$ cat src/rtl/car_safety_interlock_seq.sv
`default_nettype none
// ============================================================================
// Module      : car_safety_interlock_seq
// Description : Ignition/start interlock for a vehicle.
//               - Debounces the key, belt, door, brake, park and health inputs.
//               - Sequences OFF -> CHECK -> READY -> RUN, and moves to LOCK
//                 after too many refused start requests.
//               - Drives seat-belt and per-channel fault warnings.
//               - Drives a square-wave chime.
// Revision    : 1.0 - initial release
// ============================================================================
module car_safety_interlock_seq #(
  parameter int N_FAULT    = 6,
  parameter int DEB_CYC    = 4,
  parameter int MAX_TRY    = 3,
  parameter int CHIME_HALF = 8
) (
  input  logic               clk,
  input  logic               rst,
  input  logic               key,
  input  logic               sb,
  input  logic               door,
  input  logic               brk,
  input  logic               park,
  input  logic [N_FAULT-1:0] fault_ok,
  input  logic               srv,
  input  logic               start_req,
  output logic               start_permit,
  output logic               engine_on,
  output logic               lockout,
  output logic               chime,
  output logic               seat_warn,
  output logic [N_FAULT-1:0] fault_warn,
  output logic [2:0]         state
);

  // Debounced channels: key, sb, door, brk, park, then one per health input.
  localparam int         c_num_ch      = 5 + N_FAULT;
  localparam logic [7:0] c_deb_last    = 8'(DEB_CYC - 1);
  localparam logic [3:0] c_max_try     = 4'(MAX_TRY);
  localparam logic [8:0] c_chime_half  = 9'(CHIME_HALF);
  localparam logic [8:0] c_chime_last  = 9'(2 * CHIME_HALF - 1);

  typedef enum logic [2:0] {
    S_OFF   = 3'd0,
    S_CHECK = 3'd1,
    S_READY = 3'd2,
    S_RUN   = 3'd3,
    S_LOCK  = 3'd4
  } state_t;

  logic [c_num_ch-1:0] w_raw;
  logic [c_num_ch-1:0] w_filt;
  logic                w_key_f;
  logic                w_sb_f;
  logic                w_door_f;
  logic                w_brk_f;
  logic                w_park_f;
  logic [N_FAULT-1:0]  w_fault_f;
  logic                w_ok;

  state_t              r_state;
  state_t              w_state_nxt;
  logic [3:0]          r_try;
  logic [3:0]          w_try_nxt;
  logic [3:0]          w_try_inc;

  logic                w_chime_en;
  logic [8:0]          r_chime_cnt;
  logic                r_chime;

  assign w_raw = {fault_ok, park, brk, door, sb, key};

  // One independent debouncer per channel. The filtered value follows the raw
  // value only after DEB_CYC consecutive differing samples.
  for (genvar g = 0; g < c_num_ch; g++) begin : g_deb
    logic [7:0] r_cnt;
    logic       r_f;

    // Count consecutive disagreeing samples; any agreeing sample restarts.
    always_ff @(posedge clk or posedge rst) begin
      if (rst) begin
        r_cnt <= 8'd0;
        r_f   <= 1'b0;
      end else if (w_raw[g] != r_f) begin
        if (r_cnt == c_deb_last) begin
          r_f   <= w_raw[g];
          r_cnt <= 8'd0;
        end else begin
          r_cnt <= r_cnt + 8'd1;
        end
      end else begin
        r_cnt <= 8'd0;
      end
    end

    assign w_filt[g] = r_f;
  end

  assign w_key_f   = w_filt[0];
  assign w_sb_f    = w_filt[1];
  assign w_door_f  = w_filt[2];
  assign w_brk_f   = w_filt[3];
  assign w_park_f  = w_filt[4];
  assign w_fault_f = w_filt[c_num_ch-1:5];

  // Service mode waives only the belt and door conditions.
  assign w_ok = (&w_fault_f) & w_brk_f & w_park_f & (srv | (w_sb_f & w_door_f));

  // Retry counter saturates rather than wrapping.
  assign w_try_inc = (r_try == 4'hF) ? r_try : r_try + 4'd1;

  // State and retry-counter registers.
  always_ff @(posedge clk or posedge rst) begin
    if (rst) begin
      r_state <= S_OFF;
      r_try   <= 4'd0;
    end else begin
      r_state <= w_state_nxt;
      r_try   <= w_try_nxt;
    end
  end

  // Next-state logic. Key-off takes priority in every state.
  always_comb begin
    w_state_nxt = r_state;
    w_try_nxt   = r_try;
    if (!w_key_f) begin
      w_state_nxt = S_OFF;
      w_try_nxt   = 4'd0;
    end else begin
      case (r_state)
        S_OFF: begin
          w_state_nxt = S_CHECK;
        end
        S_CHECK: begin
          if (w_ok) begin
            w_state_nxt = S_READY;
          end else if (start_req) begin
            w_try_nxt = w_try_inc;
            if (w_try_inc == c_max_try) begin
              w_state_nxt = S_LOCK;
            end
          end
        end
        S_READY: begin
          if (!w_ok) begin
            w_state_nxt = S_CHECK;
          end else if (start_req) begin
            w_state_nxt = S_RUN;
            w_try_nxt   = 4'd0;
          end
        end
        S_RUN: begin
          // Running engine is never dropped on loss of OK; only key-off stops it.
          w_state_nxt = S_RUN;
        end
        S_LOCK: begin
          // Start requests are ignored; only key-off clears the lockout.
          w_state_nxt = S_LOCK;
        end
        default: begin
          w_state_nxt = S_OFF;
          w_try_nxt   = 4'd0;
        end
      endcase
    end
  end

  // Moore decodes of the state register.
  assign state        = r_state;
  assign start_permit = (r_state == S_READY);
  assign engine_on    = (r_state == S_RUN);
  assign lockout      = (r_state == S_LOCK);

  // Warnings come straight from the filtered registers.
  assign seat_warn  = w_key_f & ~w_sb_f;
  assign fault_warn = {N_FAULT{w_key_f}} & ~w_fault_f;

  assign w_chime_en = (seat_warn & (r_state != S_OFF))
                    | (r_state == S_LOCK)
                    | ((r_state == S_RUN) & ~w_door_f);

  // Chime phase counter: high for the first half-period, low for the second.
  // Dropping the enable silences the chime and rewinds the phase.
  always_ff @(posedge clk or posedge rst) begin
    if (rst) begin
      r_chime_cnt <= 9'd0;
      r_chime     <= 1'b0;
    end else if (!w_chime_en) begin
      r_chime_cnt <= 9'd0;
      r_chime     <= 1'b0;
    end else begin
      r_chime     <= (r_chime_cnt < c_chime_half);
      r_chime_cnt <= (r_chime_cnt == c_chime_last) ? 9'd0 : r_chime_cnt + 9'd1;
    end
  end

  assign chime = r_chime;

endmodule
`default_nettype wire

$ cat config.mk
export PLATFORM = asap7
export DESIGN_NAME = car_safety_interlock_seq
export DESIGN_NICKNAME = d
export VERILOG_FILES = /design/src/rtl/car_safety_interlock_seq.sv
export SDC_FILE = /design/constraint.sdc
export NUM_CORES = 1
export LEC_CHECK = 0
export BUFFER_PORTS_ARGS = -buffer_cell BUFx2_ASAP7_75t_R
export CAP_MARGIN = 20
export CORE_AREA = 1 1 14.7 14.9
export CORNER = WC
export DETAILED_ROUTE_END_ITERATION = 10
export DIE_AREA = 0 0 15.7 15.9
export REMOVE_ABC_BUFFERS = 1
export SLEW_MARGIN = 15
export SYNTH_ARGS = -nofsm -noshare
export SYNTH_HDL_FRONTEND = slang
export SYNTH_SLANG_ARGS = --single-unit
$ cat constraint.sdc
# times in ps, capacitances in fF
create_clock -name clk -period 682 [get_ports clk]
set_clock_uncertainty 20 [all_clocks]
set_input_delay 68.2 -clock clk [delete_from_list [all_inputs] [get_ports clk]]
set_output_delay 68.2 -clock clk [all_outputs]
set_load 1 [all_outputs]
$ cat asap7_excerpts/config.mk
# Some lines of asap7/config.mk
# The design's config.mk overrides what is set with ?=.
export DONT_USE_CELLS          = *x1p*_ASAP7* *xp*_ASAP7*
export DONT_USE_CELLS          += SDF* ICG*
export IO_PLACER_H             ?= M4
export IO_PLACER_V             ?= M5
export PLACE_DENSITY ?= 0.60
export MIN_ROUTING_LAYER       ?= M2
export MIN_CLK_ROUTING_LAYER   ?= M4
export MAX_ROUTING_LAYER       ?= M7
$ cat asap7_excerpts/tech.lef
# Some lines of asap7/lef/asap7_tech_1x_201209.lef
LAYER M2
  TYPE ROUTING ;
  DIRECTION HORIZONTAL ;
  WIDTH 0.018 ;
  PITCH 0.045 0.036 ;
END M2
LAYER M3
  TYPE ROUTING ;
  DIRECTION VERTICAL ;
  PITCH 0.036 ;
  WIDTH 0.018 ;
END M3
LAYER M4
  TYPE ROUTING ;
  DIRECTION HORIZONTAL ;
  PITCH 0.048 ;
  WIDTH 0.024 ;
END M4
LAYER M5
  TYPE ROUTING ;
  DIRECTION VERTICAL ;
  PITCH 0.048 ;
  WIDTH 0.024 ;
END M5
LAYER M6
  TYPE ROUTING ;
  DIRECTION HORIZONTAL ;
  PITCH 0.064 ;
  WIDTH 0.032 ;
END M6
LAYER M7
  TYPE ROUTING ;
  DIRECTION VERTICAL ;
  PITCH 0.064 ;
  WIDTH 0.032 ;
  TYPE ROUTING ;
  DIRECTION VERTICAL ;
END M7
# Some lines of asap7/lef/asap7sc7p5t_28_R_1x_220121a.lef
SITE asap7sc7p5t
  CLASS CORE ;
  SIZE 0.054 BY 0.270 ;
END asap7sc7p5t
$ cat asap7_excerpts/setRC.tcl
# Some lines of asap7/setRC.tcl
# kohm/um and fF/um, for estimates until the routed wires are extracted.
set_layer_rc -layer M2 -resistance 4.62311E-02 -capacitance 1.84542E-01
set_layer_rc -layer M3 -resistance 3.63251E-02 -capacitance 1.53955E-01
set_layer_rc -layer M4 -resistance 2.03083E-02 -capacitance 1.89434E-01
set_layer_rc -layer M5 -resistance 1.93005E-02 -capacitance 1.71593E-01
set_layer_rc -layer M6 -resistance 1.18619E-02 -capacitance 1.76146E-01
set_layer_rc -layer M7 -resistance 1.25311E-02 -capacitance 1.47030E-01
set_wire_rc -signal -resistance 3.23151E-02 -capacitance 1.73323E-01
set_wire_rc -clock -resistance 5.13971E-02 -capacitance 1.44549E-01
$ cat asap7_excerpts/cells.lib
/* Parts of the Liberty data used for synthesis and timing (excerpt, values as in the source).
   Cells: for some kinds of gate, the type with the most total area after synthesis (run 1). Some
   cells of the worst setup path after synthesis (run 1) are included. Delay tables are given for
   some arcs of that path, cut to the rows and columns near its slews and loads. Of an arc's
   conditions, only those that set its delay on the path are kept. The other tables are samples, cut
   to their first index points. All files have the units and conditions of the first. Other cells,
   attributes and tables are omitted. */
/* asap7/lib/NLDM/asap7sc7p5t_SEQ_RVT_SS_nldm_220123.lib */
library (asap7sc7p5t_SEQ_RVT_SS_nldm_220123) {
  delay_model : table_lookup;
  capacitive_load_unit (1,ff);
  leakage_power_unit : "1pW";
  time_unit : "1ps";
  voltage_unit : "1V";
  nom_temperature : 100;
  nom_voltage : 0.63;
  operating_conditions (PVT_0P63V_100C) {
    process : 1;
    temperature : 100;
    voltage : 0.63;
  }
  lu_table_template (delay_template_7x7) {
    variable_1 : input_net_transition;
    variable_2 : total_output_net_capacitance;
  }
  power_lut_template (passive_power_template_7x1) {
    variable_1 : input_transition_time;
  }
  cell (DFFASRHQNx1_ASAP7_75t_R) {
    area : 0.37908;
    leakage_power () {
      value : 4004.39;
    }
    pin (QN) {
      direction : output;
      function : "IQN";
      max_capacitance : 46.08;
      timing () {
        related_pin : "CLK";
        timing_sense : non_unate;
        timing_type : rising_edge;
        cell_fall (delay_template_7x7) {
          index_1 ("5, 10");
          index_2 ("2.88, 5.76");
          values ( \
            "103.894, 124.444", \
            "105.75, 126.286" \
          );
        }
      }
    }
    pin (CLK) {
      direction : input;
      capacitance : 0.433982;
      internal_power () {
        when : "(!D * !RESETN * !SETN * !QN)";
        rise_power (passive_power_template_7x1) {
          index_1 ("5, 10, 20");
          values ( \
            "0.212268, 0.210696, 0.208206" \
          );
        }
      }
    }
    pin (D) {
      direction : input;
      capacitance : 0.527811;
    }
    pin (RESETN) {
      direction : input;
      capacitance : 0.704025;
    }
    pin (SETN) {
      direction : input;
      capacitance : 1.02641;
    }
    ff (IQN,IQNN) {
      clear : "!SETN";
      clocked_on : "CLK";
      next_state : "!D";
      preset : "!RESETN";
    }
  }
}
/* asap7/lib/NLDM/asap7sc7p5t_SIMPLE_RVT_SS_nldm_211120.lib.gz */
library (asap7sc7p5t_SIMPLE_RVT_SS_nldm_211120) {
  lu_table_template (delay_template_7x7_x1) {
    variable_1 : input_net_transition;
    variable_2 : total_output_net_capacitance;
  }
  cell (AND2x4_ASAP7_75t_R) {
    area : 0.1458;
    pin (Y) {
      direction : output;
      function : "(A * B)";
      max_capacitance : 184.32;
      timing () {
        related_pin : "B";
        timing_sense : positive_unate;
        timing_type : combinational;
        cell_rise (delay_template_7x7_x1) {
          index_1 ("5, 10, 20, 40");
          index_2 ("2.88, 5.76");
          values ( \
            "26.8267, 32.4582", \
            "28.371, 33.9928", \
            "31.7077, 37.3114", \
            "37.8685, 43.4613" \
          );
        }
      }
    }
    pin (A) {
      direction : input;
      capacitance : 0.952813;
    }
    pin (B) {
      direction : input;
      capacitance : 0.914873;
    }
  }
  cell (AND3x1_ASAP7_75t_R) {
    area : 0.08748;
    leakage_power () {
      value : 1507.8;
    }
    pin (Y) {
      direction : output;
      function : "(A * B * C)";
      max_capacitance : 46.08;
    }
    pin (A) {
      direction : input;
      capacitance : 0.548668;
    }
    pin (B) {
      direction : input;
      capacitance : 0.511133;
    }
    pin (C) {
      direction : input;
      capacitance : 0.510343;
    }
  }
  cell (NAND2x1_ASAP7_75t_R) {
    area : 0.08748;
    leakage_power () {
      value : 1019.9;
    }
    pin (Y) {
      direction : output;
      function : "(!A) + (!B)";
      max_capacitance : 46.08;
    }
    pin (A) {
      direction : input;
      capacitance : 0.924899;
    }
    pin (B) {
      direction : input;
      capacitance : 0.924444;
    }
  }
  cell (OR2x2_ASAP7_75t_R) {
    area : 0.08748;
    pin (Y) {
      direction : output;
      function : "(A) + (B)";
      max_capacitance : 92.16;
      timing () {
        related_pin : "B";
        timing_sense : positive_unate;
        timing_type : combinational;
        cell_fall (delay_template_7x7_x1) {
          index_1 ("20, 40");
          index_2 ("1.44, 2.88");
          values ( \
            "38.7949, 44.0292", \
            "45.0362, 50.2291" \
          );
        }
      }
    }
    pin (A) {
      direction : input;
      capacitance : 0.473034;
    }
    pin (B) {
      direction : input;
      capacitance : 0.486821;
    }
  }
  cell (OR4x1_ASAP7_75t_R) {
    area : 0.10206;
    pin (Y) {
      direction : output;
      function : "(A) + (B) + (C) + (D)";
      max_capacitance : 46.08;
      timing () {
        related_pin : "D";
        timing_sense : positive_unate;
        timing_type : combinational;
        cell_fall (delay_template_7x7_x1) {
          index_1 ("40, 80, 160");
          index_2 ("1.44, 2.88");
          values ( \
            "69.2171, 79.3043", \
            "74.7798, 84.9038", \
            "81.9544, 92.5313" \
          );
        }
      }
    }
    pin (A) {
      direction : input;
      capacitance : 0.553988;
    }
    pin (B) {
      direction : input;
      capacitance : 0.50988;
    }
    pin (C) {
      direction : input;
      capacitance : 0.505853;
    }
    pin (D) {
      direction : input;
      capacitance : 0.524946;
    }
  }
  cell (XOR2x2_ASAP7_75t_R) {
    area : 0.16038;
    leakage_power () {
      value : 3291.53;
    }
    pin (Y) {
      direction : output;
      function : "(A * !B) + (!A * B)";
      max_capacitance : 92.16;
      timing () {
        related_pin : "B";
        timing_sense : negative_unate;
        timing_type : combinational;
        when : "A";
        cell_rise (delay_template_7x7_x1) {
          index_1 ("5, 10, 20");
          index_2 ("1.44, 2.88");
          values ( \
            "48.0497, 54.0224", \
            "49.7618, 55.7399", \
            "53.2917, 59.2748" \
          );
        }
      }
    }
    pin (A) {
      direction : input;
      capacitance : 0.847255;
    }
    pin (B) {
      direction : input;
      capacitance : 0.901156;
    }
  }
}
Word-level counts from Yosys, hierarchy flattened
Index checks and enable logic that the tools add are counted.
- register bits: 116
- input port bits: 15
- output and inout port bits: 14
- logic and storage cells: 147
- $add $sub $neg: 13
- magnitude comparators: 1
- equal/unequal tests: 37
- multiplexer cells: 39
- bitwise logic cells: 14
- reductions and logical operators: 17
- operators by type and width (kind ; number):
    two-way mux 8 bit ; 22
    adder 8 x 1 -> 8 bit (second input constant) ; 11
    == test 8 x 2 -> 1 bit (second input constant) ; 11
    two-way mux 4 bit ; 6
    AND reduction 2 bit ; 11
    two-way mux 3 bit ; 6
    two-way mux 9 bit ; 2
    one-hot mux 3 bit (5 select lines) ; 1
    != test 3 bit (second input constant) ; 4
    != test 4 bit (second input constant) ; 3
    one-hot mux 4 bit (3 select lines) ; 1
    != test 1 bit ; 11
    adder 9 x 1 -> 9 bit (second input constant) ; 1
    == test 9 x 4 -> 1 bit (second input constant) ; 1
    less-than comparator 9 x 4 -> 1 bit (second input constant) ; 1
    bitwise AND 1 bit ; 7
    bitwise AND 6 bit ; 1
    == test 3 x 2 -> 1 bit (second input constant) ; 2
    inverter 6 bit ; 1
    AND reduction 6 bit ; 1
    AND reduction 5 bit ; 1
    adder 4 x 1 -> 4 bit (second input constant) ; 1
    == test 4 x 2 -> 1 bit (second input constant) ; 1
    == test 4 bit (second input constant) ; 1
    10 further kinds ; 13

Logic depth before layout (Yosys ltp)
Gate-level depths: netlist (run 1).
- depth after elaboration: 8
- depth in mapped cells: 7
- gate-level depth less buffers: 5

Worst setup path before layout (run 1)
OpenSTA, ideal clock, no wires.
- kind: register -> register
- start point: register r_chime_cnt[0]
- end point: register r_chime_cnt[8]
- setup time: 33.1 ps
- data arrival time: 386.8 ps
- data required time: 628.9 ps
- path slack: 242.1 ps
- stages on the path, launching flop included: 6
- buffers on the path: 0
- period minus slack after synthesis: 439.9 ps
- cell sequence: DFFASRHQNx1 > OR4x2 > OR4x1 > OR2x2 > XOR2x2 > AND2x4
- longest elaborated chain between the ends: 3
- elaborated cells on any way between the ends: 4
- classes of those cells: add/sub: 1; eq/ne: 1; mux: 2
- RTL lines (item ; RTL line ; RTL):
    start: declaration ; 69 ; logic [8:0] r_chime_cnt;
    start signal: assignment ; 195 ; r_chime_cnt <= (r_chime_cnt == c_chime_last) ? 9'd0 : r_chime_cnt + 9'd1;
    adder 9 x 1 -> 9 bit / == test 9 x 4 -> 1 bit (equally long branches) ; 195 ;
    two-way mux 9 bit (*) ; 195 ;
    two-way mux 9 bit (*) ; 190 ; end else if (!w_chime_en) begin
Every way passes the cells marked *; elsewhere a longest branch is shown, timed or not.
A chain may end at the register's enable or synchronous reset.

Worst setup path in the final report (run 1)
- start point: register g_deb[0].r_f
- end point: output port seat_warn
- longest elaborated chain between the ends: 1
- RTL lines (item ; RTL line ; RTL):
    start: declaration ; 78 ; logic r_f;
    start signal: assignment ; 87 ; r_f <= w_raw[g];
    bitwise AND 1 bit ; 177 ; assign seat_warn = w_key_f & ~w_sb_f;
    end: declaration ; 32 ; output logic seat_warn,
Every way passes these cells.

The excerpt's cells in the synthesized netlist (run 1)
- instances and area (cell type ; number ; total area (µm²)):
    DFFASRHQNx1 ; 116 ; 43.973
    AND3x1 ; 65 ; 5.686
    NAND2x1 ; 57 ; 4.986
    XOR2x2 ; 25 ; 4.010
    OR4x1 ; 22 ; 2.245
    OR2x2 ; 21 ; 1.837
    AND2x4 ; 1 ; 0.146
    other types (26) ; 222 ; 20.325
    total ; 529 ; 83.208

Slew, load and delay along the worst setup path after synthesis (run 1)
OpenSTA, ideal clock, no wires.
- kind: register -> register
- launch clock arrival: 0.0 ps
- arcs (cell type ; timing arc ; transitions ; input slew (ps) ; fanout ; output load (fF) ; arc delay (ps)):
    DFFASRHQNx1 ; CLK -> QN ; rise -> fall ; 0.0 ; 5 ; 3.40 ; 105.8
    OR4x2 ; A -> Y ; fall -> fall ; 65.0 ; 6 ; 3.82 ; 88.6
    OR4x1 ; D -> Y ; fall -> fall ; 41.1 ; 3 ; 1.91 ; 72.7
    OR2x2 ; B -> Y ; fall -> fall ; 35.4 ; 2 ; 1.39 ; 43.4
    XOR2x2 ; B -> Y ; fall -> rise ; 18.0 ; 1 ; 0.91 ; 50.4
    AND2x4 ; B -> Y ; rise -> rise ; 16.5 ; 1 ; 0.53 ; 26.0
- data arrival time: 386.8 ps
- data required time: 628.9 ps
- path slack: 242.1 ps

==> flow_summary.rst, run 1 <==
.. list-table::
   :header-rows: 1

   * - Metric
     - Value
   * - Result of the run
     - finished clean
   * - Overall power after layout
     - 0.000530 W
   * - CTS root buffer
     - BUFx4
   * - Leakage power
     - 987 nW
   * - Register area share after synthesis
     - a little over half
   * - Quantity of I/O buffers inserted on ports
     - 28
   * - CTS tree
     - built
   * - Non-filler instance count after layout
     - a little over 800
   * - Total number of vias
     - roughly 5300
   * - Wire length of the first global-routing pass
     - ~2300 um
   * - Layout-stage area growth over the synthesis result
     - 19.0%
   * - Core Region
     - between 150 and 200 um2
   * - IR Drop Worst-Case VDD
     - approximately 1.7 mV
   * - Layout Nets
     - approximately 720
   * - Launch point of the worst reg-to-reg path
     - g_deb[0].r_f
   * - Final antenna diode count
     - 0
   * - Yosys synthesis warning count
     - 1
   * - Number of setup violations in the final report
     - 0
   * - Detail Route Antenna Nets
     - 0
   * - Levels on crit path
     - 3
   * - Final core utilization
     - around 53%
   * - Chain of cells forming the critical path
     - INVx1 -> AND2x2 -> BUFx2
   * - Final number of max-transition violations
     - 0
   * - Kind of path behind the tightest hold check
     - in -> async
   * - Detailed Routing Iterations Pass 1
     - 4
   * - Crit path required time
     - 594 ps
   * - Ratio of routed vias to standard cells
     - ~6.5
   * - Post-route DRC violation count
     - 0
   * - Setup TNS
     - 0 ps
   * - Post-synth top area share
     - a little over half
   * - Classification of the worst setup path
     - reg -> out
   * - Final critical-path required period
     - 503 ps
   * - PwrDens
     - 5350 nW/um2
   * - Unrepaired setup endpoints after global routing
     - false
   * - Clock sinks
     - 116
   * - Post-route cell area
     - 99.1 um2
   * - Ratio of final minimum period to clock period
     - 73.8%
   * - Distinct cell type count of the synthesized netlist
     - 33
   * - Cell taking the most area after synthesis
     - DFFASRHQNx1
   * - Number of register bits inferred by synthesis
     - 116
   * - Worst rel slew slack
     - 25.0%
   * - Final hold vios
     - 0
   * - Leftover overflow at the end of global routing
     - 0
   * - Cell count after placement
     - 770
   * - Family of cells with the greatest summed delay on the critical path
     - flip-flops
   * - XOR/XNOR share of the synthesized area
     - roughly 7.1%
   * - Slowest cell on the critical path
     - DFFASRHQNx1
   * - Multi-input gate area
     - approximately 37 um2
   * - Primary FF master, synth
     - DFFASRHQNx1
   * - Post-synthesis adder-cell area fraction
     - less than 1%
   * - Die outline height
     - between 15 and 20 um
   * - Maximum number of pins on one net before global-route repair
     - 67
   * - FF/Latch Area
     - approximately 44 um2
   * - Filler cell count in the final layout
     - slightly above 1000
   * - Synthesized netlist cell count
     - roughly 530
   * - Synth Area per Inst
     - ~0.16 um2
   * - Maximum cell stage delay along the critical path
     - approximately 120 ps
   * - Die Footprint
     - between 200 and 250 um2
   * - Via count of the first global-routing pass
     - a little under 5000
   * - Initial core utilization
     - between 40% and 50%
   * - Top post-synthesis cells by count
     - DFFASRHQNx1 (116), AND3x1 (65), NAND2x1 (57), AND2x2 (46), INVx1 (37)
   * - Share of final-layout standard cells stronger than drive strength 1
     - between 20% and 30%
   * - Pin slew with the least headroom to its limit
     - between 200 and 250 ps
   * - Top cells by area in the synthesized netlist
     - DFFASRHQNx1 (53%), AND3x1 (6.8%), NAND2x1 (6.0%), AND2x2 (4.8%), XOR2x2 (4.8%)
   * - Number of buffers inserted to repair setup after CTS
     - 0
   * - DRC marker count from the first detailed-route iteration
     - about 120
   * - Worst R2R Setup Slack
     - approximately 210 ps
   * - Maxcap violations
     - 0
   * - Post-Syn Area
     - approximately 83 um2
   * - Depth of the worst register-to-register path
     - 5
   * - Final WL
     - ~1400 um
   * - Placed cell areas
     - 93.0 um2
   * - Kind of end point of the critical path
     - output port
   * - End point of the critical path
     - seat_warn
   * - Most common cell in the netlist
     - DFFASRHQNx1
   * - Half-perimeter wire length of the detailed placement result
     - ~960 um
   * - Beginning of the critical path
     - g_deb[0].r_f
   * - Sort of element at the start of the critical path
     - flip-flop
   * - CP arrival
     - roughly 420 ps
   * - M3 WL post-DR
     - 675 um
   * - Standard-cell rows
     - between 50 and 60
   * - Placer congestion estimate
     - ~0.55
   * - H-tree depth reported by CTS
     - 4
   * - Synthesized-area fraction occupied by and/or/nand/nor cells
     - between 30 and 40%
   * - Clock latency reported for the late side of the worst-skew pair
     - roughly 120 ps
   * - Num ports
     - 29
   * - Clock slew seen by the registers of the worst setup and hold paths
     - between 20 and 25 ps
   * - Compound-cell area share of the yosys netlist
     - around 6.4%
   * - Number of clock buffers inserted by TritonCTS
     - 17
   * - M2 wire length
     - between 500 and 600 um
   * - Main combinational cell family by area after synthesis
     - simple AND/OR/NAND/NOR gates
   * - FMAX
     - between 1.5 and 2 GHz
   * - Top routing layer in use
     - M5
   * - Overall routing resource usage
     - around 7%
   * - Async S/R FF share, synth
     - 100%
   * - DIE WIDTH
     - roughly 16 um
   * - Detailed-routed wire length on M4
     - 97 um
   * - Crit Path Max Fanout
     - 13
   * - Buffering stage count on the worst path with inverters included
     - 2
   * - Final routed wire length divided by cell count
     - 1.68 um
   * - Deepest clock path buffer count
     - 2
   * - Endpoint of the most critical register-to-register path
     - r_chime_cnt[4]
worst reg2reg max path, delay by kind of cell, from the launching register on:
family | cells | stage delay [ps]
AO/OA/AOI/OAI | 2 | 130
flip-flops | 1 | 122
AND/OR/NAND/NOR | 2 | 86
buffers and inverters | 1 | 85
report_power, final:
group | total, W | leakage, nW | internal [W] | switching, W
clock network | 0.000174 | 101 | 0.000111 | 0.0000635
logic | 0.000166 | 658 | 0.0000931 | 0.0000719
registers | 0.000190 | 229 | 0.000149 | 0.0000403
total | 0.000530 | 987 | 0.000353 | 0.000176
cell type report:
type / count / share of cell area, %
Clock buffer: 24 / 4.62
Clock inverter: 6 / 0.500
Inverter: 39 / 1.80
Multi-Input combinational cell: 368 / 37.4
Sequential cell: 116 / 44.4
Tap cell: 102 / 3.00
Tie cell: 116 / 5.12
Timing Repair Buffer: 42 / 3.16
what timing repair did:
item,CTS,global route
hold buffers,13,0
endpoints found under the hold margin,71,0
resized for setup,0,0
flip-flops by register name (all words and copies together) (netlist names):
signal	flops
state	3
g_deb.r_f	11
r_try	4
r_chime_cnt	9
chime	1
g_deb.r_cnt	88
metrics by stage:
| step | setup WS (ps) | hold WS (ps) |
|---|---|---|
| 6_report | 179 | 9.01 |
| 2_1_floorplan | 45.6 | 63.0 |
| 3_3_place_gp | 229 | 88.0 |
| 5_1_grt | 156 | 2.76 |
| 4_1_cts | 173 | 3.79 |
| 3_5_place_dp | 214 | 88.2 |
cell usage in the layout, fill, tap and decap left out, types with 2 or more instances in the layout:
| cell | netlist | layout |
|---|---|---|
| DFFASRHQNx1 | 116 | 116 |
| TIEHIx1 | 1 | 116 |
| AND3x1 | 65 | 65 |
| NAND2x1 | 57 | 57 |
| AND2x2 | 46 | 46 |
| BUFx2 | 2 | 42 |
| INVx1 | 37 | 36 |
| OR3x1 | 26 | 26 |
| XOR2x2 | 25 | 25 |
| OR4x1 | 22 | 22 |
| OR2x2 | 21 | 21 |
| OA21x2 | 20 | 20 |
| BUFx10 | 0 | 19 |
| AND4x1 | 17 | 17 |
| XNOR2x2 | 12 | 12 |
| NOR2x1 | 11 | 11 |
| AO21x1 | 10 | 10 |
| OAI21x1 | 8 | 8 |
| OR5x1 | 6 | 6 |
| AND5x1 | 6 | 6 |
| AOI21x1 | 3 | 3 |
| INVx4 | 0 | 3 |
| INVx3 | 0 | 3 |
| BUFx8 | 0 | 3 |
| INVx2 | 2 | 2 |
| OA211x2 | 2 | 2 |
| AO221x1 | 2 | 2 |
worst min path at each step:
stage	startpoint	to	slack, ps	cells after the start
floorplan	fault_ok[5]	g_deb[10].r_f	63	1
global placement	g_deb[1].r_cnt[6]	g_deb[1].r_cnt[6]	88	2
detailed placement	g_deb[0].r_cnt[6]	g_deb[0].r_cnt[6]	88	2
CTS	fault_ok[4]	g_deb[9].r_f	4	3
global route	fault_ok[4]	g_deb[9].r_f	3	3
finish	rst	g_deb[4].r_cnt[5]	9	3
per-layer routing:
metal / up-vias / track usage [%]
M5: 0 / 1.90
M1: 2046 / -
M6: 0 / 0
M7: - / 0
M3: 219 / 13.7
M2: 3013 / 16.1
M4: 31 / 2.61
cells by family (layout without fill, tap and decap cells):
kind of cell             Yosys count  count (layout)
flip-flops                       116             116
AND/OR/NAND/NOR                  281             281
adder cells (fa/ha/maj)            1               1
XOR/XNOR                          37              37
buffers and inverters             44             111
AO/OA/AOI/OAI                     49              49
other                              1             116
No activity file was read; power rests on OpenSTA's default activity.
==> inputs of run 2 (changes only) <==
clock period = 490 ps   (was 682 ps; I/O delays follow)
==> run 2 against run 1 <==
Net effect:
- global-route usage up 0.15 points
- non-clock buffer count up 32
- combinational power up 60%
- cell count up 4.2%
- critical path type unchanged
- largest power group is now combinational logic
==> flow_summary.rst, run 2 (synthesis results as in run 1) <==
.. list-table::
   :header-rows: 1

   * - Metric
     - Value
   * - Result of the run
     - finished clean
   * - Internal power
     - about 0.00052 W
   * - Hold_buf cts
     - 23
   * - Maxcap violations
     - 0
   * - Layout Nets
     - around 750
   * - PwrDens
     - approximately 7600 nW/um2
   * - Overall routing resource usage
     - 7.14%
   * - Ratio of routed vias to standard cells
     - 6.44
   * - NetSw
     - about 0.00025 W
   * - M2 wire length
     - around 560 um
   * - Total number of vias
     - approximately 5500
   * - H-tree depth reported by CTS
     - 4
   * - Deepest clock path buffer count
     - 2
   * - M3 WL post-DR
     - 694 um
   * - Filler cell count in the final layout
     - 924
   * - Post-route cell area
     - 102 um2
   * - Clock latency reported for the late side of the worst-skew pair
     - 122 ps
   * - Sw Share
     - between 30% and 40%
   * - FF/Latch Area
     - around 44 um2
   * - Quantity of I/O buffers inserted on ports
     - 28
   * - Clock sinks
     - 116
   * - Relative contribution of the clock network to total power
     - approximately a third
   * - Leftover overflow at the end of global routing
     - 0
   * - Ratio of final minimum period to clock period
     - 93.4%
   * - Overall power after layout
     - 0.000774 W
   * - Placer congestion estimate
     - 0.544
   * - Non-filler instance count after layout
     - around 850
   * - Sort of element at the start of the critical path
     - flip-flop
   * - Kind of end point of the critical path
     - output port
   * - Share of final-layout standard cells stronger than drive strength 1
     - around a third
   * - Kind of path behind the tightest hold check
     - in -> async
   * - Multi-input gate area
     - approximately 37 um2
   * - Final hold vios
     - 0
   * - IR Drop Worst-Case VDD
     - between 2 and 3 mV
   * - Placed cell areas
     - approximately 95 um2
   * - DRC marker count from the first detailed-route iteration
     - 160
   * - Num ports
     - 29
   * - Post-placement worst setup slack
     - a little under 50 ps
   * - Worst rel slew slack
     - around 37%
   * - Classification of the worst setup path
     - reg -> out
   * - Wire length of the first global-routing pass
     - 2310 um
   * - CP arrival
     - ~390 ps
   * - Die Footprint
     - 250 um2
   * - Detailed-routed wire length on M4
     - between 90 and 100 um
   * - CTS tree
     - built
   * - Crit Path Max Fanout
     - 8
   * - Clock slew seen by the registers of the worst setup and hold paths
     - ~20 ps
   * - Number of setup violations in the final report
     - 0
   * - Crit path required time
     - about 420 ps
   * - Initial core utilization
     - 44.2%
   * - Via count of the first global-routing pass
     - 5121
   * - Cell count after placement
     - just under 800
   * - Core Region
     - 188 um2
   * - Post-route DRC violation count
     - 0
   * - Final Worst Setup Slack
     - roughly 32 ps
   * - Smallest hold slack
     - between 4 and 5 ps
   * - Detailed Routing Iterations Pass 1
     - 4
   * - Register name with the most flops
     - g_deb.r_cnt
   * - Cells resized by post-CTS repair
     - 0
   * - Part of the power in registers
     - around 32%
   * - Layout-stage area growth over the synthesis result
     - 22.5%
   * - Half-perimeter wire length of the detailed placement result
     - between 900 and 1000 um
   * - Standard-cell rows
     - around 50
   * - Unrepaired setup endpoints after global routing
     - false
   * - Portion of total power attributed to combinational logic
     - about a third
   * - Number of clock buffers inserted by TritonCTS
     - 17
   * - CTS root buffer
     - BUFx4
   * - Leakage power
     - between 1000 and 1500 nW
   * - Maximum number of pins on one net before global-route repair
     - 53
   * - FMAX
     - 2.18 GHz
   * - Final routed wire length divided by cell count
     - around 1.6 um
   * - Pin slew with the least headroom to its limit
     - approximately 200 ps
   * - Final WL
     - about 1400 um
   * - Final critical-path required period
     - between 400 and 500 ps
   * - Die outline height
     - roughly 16 um
   * - Detail Route Antenna Nets
     - 0
   * - Regs by FF count
     - g_deb.r_cnt (88), g_deb.r_f (11), r_chime_cnt (9)
   * - Final antenna diode count
     - 0
   * - Final number of max-transition violations
     - 0
   * - DIE WIDTH
     - between 15 and 20 um
   * - Max FFs per register
     - about 90
   * - Most used cells in the layout excluding fill and tap cells
     - DFFASRHQNx1 (116), TIEHIx1 (116), BUFx2 (72)
   * - Number of buffers inserted to repair setup after CTS
     - 0
-- run 2: worst paths after layout --
kind / startpoint / slack (ps) / depth (start not counted) / to
min reg2reg: r_chime_cnt[3] / 79 / 1 / chime
max reg2reg: r_chime_cnt[2] / 42 / 5 / r_chime_cnt[8]
max: state[1] / 32 / 3 / start_permit
min: rst / 4 / 4 / g_deb[1].r_cnt[4]
max in group asynchronous: rst / 290 / 5 / g_deb[6].r_cnt[3]
min in group clk: fault_ok[1] / 7 / 4 / g_deb[6].r_f
-- run 2: critical path, stage by stage (launching register included) --
cell and delay (ps):
DFFASRHQNx1 124, INVx2 50, AND3x1 57, BUFx2 37
-- run 2: final cells by class --
| cell class | count | share of cell area [%] |
|---|---|---|
| Sequential cell | 116 | 43.1 |
| Clock buffer | 27 | 5.11 |
| Timing Repair Buffer | 74 | 5.41 |
| Tap cell | 102 | 2.92 |
| Clock inverter | 5 | 0.372 |
| Multi-Input combinational cell | 368 | 36.3 |
| Tie cell | 116 | 4.98 |
| Inverter | 39 | 1.74 |
-- run 2: per-stage QoR --
step	TNS (ps)	utilization, %
global placement	0	50.3
floorplan	-14761	-
finish	0	54.2
global route	0	54.2
CTS	0	54.1
detailed placement	0	50.3
-- run 2: routing by layer --
metal,share of wire [%],GRT usage (%),vias up
M1,-,-,2112
M2,40,16.5,3082
M3,50,14.1,223
M4,7.2,2.50,34
M5,2.0,2.03,0
M6,0,0,0
M7,0,0,-
-- run 2: power by group through the flow --
stage	clock network (W)	registers [W]	logic, W
after floorplan	0	0.000258	0.000196
after global placement	0	0.000250	0.000257
after detailed placement	0	0.000251	0.000258
after CTS	0.000265	0.000248	0.000266
after global routing	0.000272	0.000252	0.000280
final	0.000261	0.000248	0.000265
==> inputs of run 3 (changes only) <==
CORE_AREA = 1 1 15.6 15.8   (was 1 1 14.7 14.9)
DIE_AREA = 0 0 16.6 16.8   (was 0 0 15.7 15.9)
==> run 3 against run 2 <==
Net effect:
- maximum frequency is 2.2% lower
- worst setup slack worse by 10 ps
- wire length is 1.8% higher
- first-iteration DRC count down 5.0%
- sequential power about the same
- hold slack improved by 3.2 ps
- cell area shrank 0.19%
- largest power group unchanged
- power shrank 2.8%
- sequential share of layout area grew 0.080 points
- combinational power up 3%
- non-clock buffer count grew 4
- largest cell class unchanged
==> flow_summary.rst, run 3 (synthesis results as in run 1) <==
.. list-table::
   :header-rows: 1

   * - Metric
     - Value
   * - Overall routing resource usage
     - 6.38%
   * - IR Drop Worst-Case VDD
     - between 2 and 2.5 mV
   * - Result of the run
     - finished clean
   * - Family of cells with the greatest summed delay on the critical path
     - flip-flops
   * - Buffering stage count on the worst path with inverters included
     - 2
   * - Core Region
     - 212 um2
   * - Leftover overflow at the end of global routing
     - 0
   * - Worst rel slew slack
     - 41.1%
   * - Maximum number of pins on one net before global-route repair
     - 53
   * - Share of final-layout standard cells stronger than drive strength 1
     - 32.8%
   * - Pin slew with the least headroom to its limit
     - 188 ps
   * - Kind of end point of the critical path
     - output port
   * - Detailed-routed wire length on M4
     - slightly above 80 um
   * - Levels on crit path
     - 3
   * - Hold endpoint
     - state[0]
   * - Detailed Routing Iterations Pass 1
     - 4
   * - Maxcap violations
     - 0
   * - Most used cells in the layout excluding fill and tap cells
     - DFFASRHQNx1 (116), TIEHIx1 (116), BUFx2 (77)
   * - Launch point of the worst reg-to-reg path
     - r_chime_cnt[2]
   * - Classification of the worst setup path
     - reg -> out
   * - Num ports
     - 29
   * - CTS root buffer
     - BUFx4
   * - Hold path startpoint
     - srv
   * - Via count of the first global-routing pass
     - about 5200
   * - Number of buffers inserted to repair setup after CTS
     - 0
   * - Crit Path Max Fanout
     - 7
   * - Portion of total power attributed to combinational logic
     - 36.2%
   * - Maximum cell stage delay along the critical path
     - 125 ps
   * - Chain of cells forming the critical path
     - INVx1 -> AND3x1 -> BUFx2
   * - Ratio of final minimum period to clock period
     - between 90% and 100%
   * - Top routing layer in use
     - M5
   * - Final number of max-transition violations
     - 0
   * - Standard-cell rows
     - 54
   * - Placer congestion estimate
     - 0.542
   * - Total number of vias
     - roughly 5500
   * - Initial core utilization
     - 39.3%
   * - Endpoint of the most critical register-to-register path
     - r_chime_cnt[8]
   * - FMAX
     - 2.14 GHz
   * - Half-perimeter wire length of the detailed placement result
     - slightly above 1000 um
   * - Post-route DRC violation count
     - 0
   * - Internal power
     - 0.000495 W
   * - Sort of element at the start of the critical path
     - flip-flop
   * - Placed cell areas
     - 94.9 um2
   * - Register name with the most flops
     - g_deb.r_cnt
   * - Wire length of the first global-routing pass
     - between 2000 and 2500 um
   * - CTS tree
     - built
   * - Crit path required time
     - 421 ps
   * - Final antenna diode count
     - 0
   * - M2 wire length
     - approximately 540 um
   * - Number of clock buffers inserted by TritonCTS
     - 17
   * - CP arrival
     - roughly 400 ps
   * - Sw Share
     - between 30 and 40%
   * - M3 WL post-DR
     - roughly 740 um
   * - Clock sinks
     - 116
   * - Final core utilization
     - 48.0%
   * - Post-route cell area
     - between 100 and 150 um2
   * - Die Footprint
     - 279 um2
   * - PwrDens
     - 7390 nW/um2
   * - Clock latency reported for the late side of the worst-skew pair
     - around 120 ps
   * - Max FFs per register
     - 88
   * - Clock slew seen by the registers of the worst setup and hold paths
     - about 21 ps
   * - Final routed wire length divided by cell count
     - between 1.5 and 2 um
   * - Kind of path behind the tightest hold check
     - in -> reg
   * - DRC marker count from the first detailed-route iteration
     - 152
   * - Detail Route Antenna Nets
     - 0
   * - DIE WIDTH
     - 16.6 um
   * - Quantity of I/O buffers inserted on ports
     - 28
   * - Layout Nets
     - around 750
   * - Depth of the worst register-to-register path
     - 5
   * - Leakage power
     - between 1000 and 1500 nW
   * - Worst R2R Setup Slack
     - approximately 42 ps
   * - Die outline height
     - approximately 17 um
   * - Relative contribution of the clock network to total power
     - between 30 and 40%
   * - Part of the power in registers
     - between 30% and 40%
   * - Beginning of the critical path
     - state[0]
   * - Number of setup violations in the final report
     - 0
   * - Final hold vios
     - 0
   * - Slowest cell on the critical path
     - DFFASRHQNx1
   * - Filler cell count in the final layout
     - between 1000 and 1500
   * - Regs by FF count
     - g_deb.r_cnt (88), g_deb.r_f (11), r_chime_cnt (9)
   * - Unrepaired setup endpoints after global routing
     - false
   * - H-tree depth reported by CTS
     - 4
   * - Ratio of routed vias to standard cells
     - 6.47
   * - Layout-stage area growth over the synthesis result
     - 22.3%
   * - Count of cells along the worst hold path
     - 4
   * - Cell count after placement
     - 799
   * - Final WL
     - ~1400 um
   * - Deepest clock path buffer count
     - 2
   * - Non-filler instance count after layout
     - approximately 860
   * - NetSw
     - approximately 0.00026 W
   * - Final critical-path required period
     - 468 ps
-- run 3: changes by cell type in the layout (fill, tap and decap cells not counted) --
cell,change
BUFx2,+5
INVx3,-1
INVx4,+7
BUFx8,-5
BUFx10,-2
INVx1,-1
INVx2,+1
-- run 3: power groups by stage --
stage / combinational [W] / clock [W] / sequential, W
detailed placement: 0.000265 / 0 / 0.000249
floorplan: 0.000196 / 0 / 0.000258
finish: 0.000273 / 0.000234 / 0.000246
CTS: 0.000274 / 0.000238 / 0.000246
global route: 0.000287 / 0.000246 / 0.000249
global placement: 0.000263 / 0 / 0.000248
-- run 3: worst min-delay path: cells and delay by family --
family                 cells  cell delay, ps
buffers and inverters      2              34
AOI/OAI and AO/OA          2              87
-- run 3: metal layers --
| metal | up-vias | GRT usage [%] |
|---|---|---|
| M2 | 3163 | 14.0 |
| M5 | 0 | 2.17 |
| M4 | 39 | 1.99 |
| M3 | 221 | 13.1 |
| M7 | - | 0 |
| M6 | 0 | 0 |
| M1 | 2120 | - |
-- run 3: timing repair --
action                                 4_1_cts  5_1_grt
endpoints found under the hold margin      150        1
setup endpoints to repair                    0        5
resized for setup                            0        1
hold buffers                                25        1
-- run 3: worst max-delay path by stage --
stage,to,slack [ps]
2_1_floorplan,chime,-127
3_3_place_gp,r_chime_cnt[8],54
3_5_place_dp,r_chime_cnt[8],50
4_1_cts,engine_on,17
5_1_grt,engine_on,2
6_report,engine_on,22
-- run 3: final cells by class --
class	count	area, um2	area share (%)
multi-input combinational	368	37.0	36.4
tap	108	3.15	3.09
timing repair buffer	78	5.80	5.70
clock inverter	11	0.919	0.903
sequential	116	44.0	43.2
tie	116	5.07	4.99
clock buffer	21	3.99	3.93
inverter	39	1.79	1.76
-- run 3: through the flow --
step	worst slack, ps	power [W]	setup TNS (ps)	hold slack (ps)
3_3_place_gp	54.1	0.000511	0	73.6
5_1_grt	2.14	0.000782	0	2.22
6_report	22.0	0.000752	0	7.25
3_5_place_dp	50.4	0.000514	0	74.1
2_1_floorplan	-127	0.000454	-14761	43.8
4_1_cts	16.9	0.000758	0	1.96
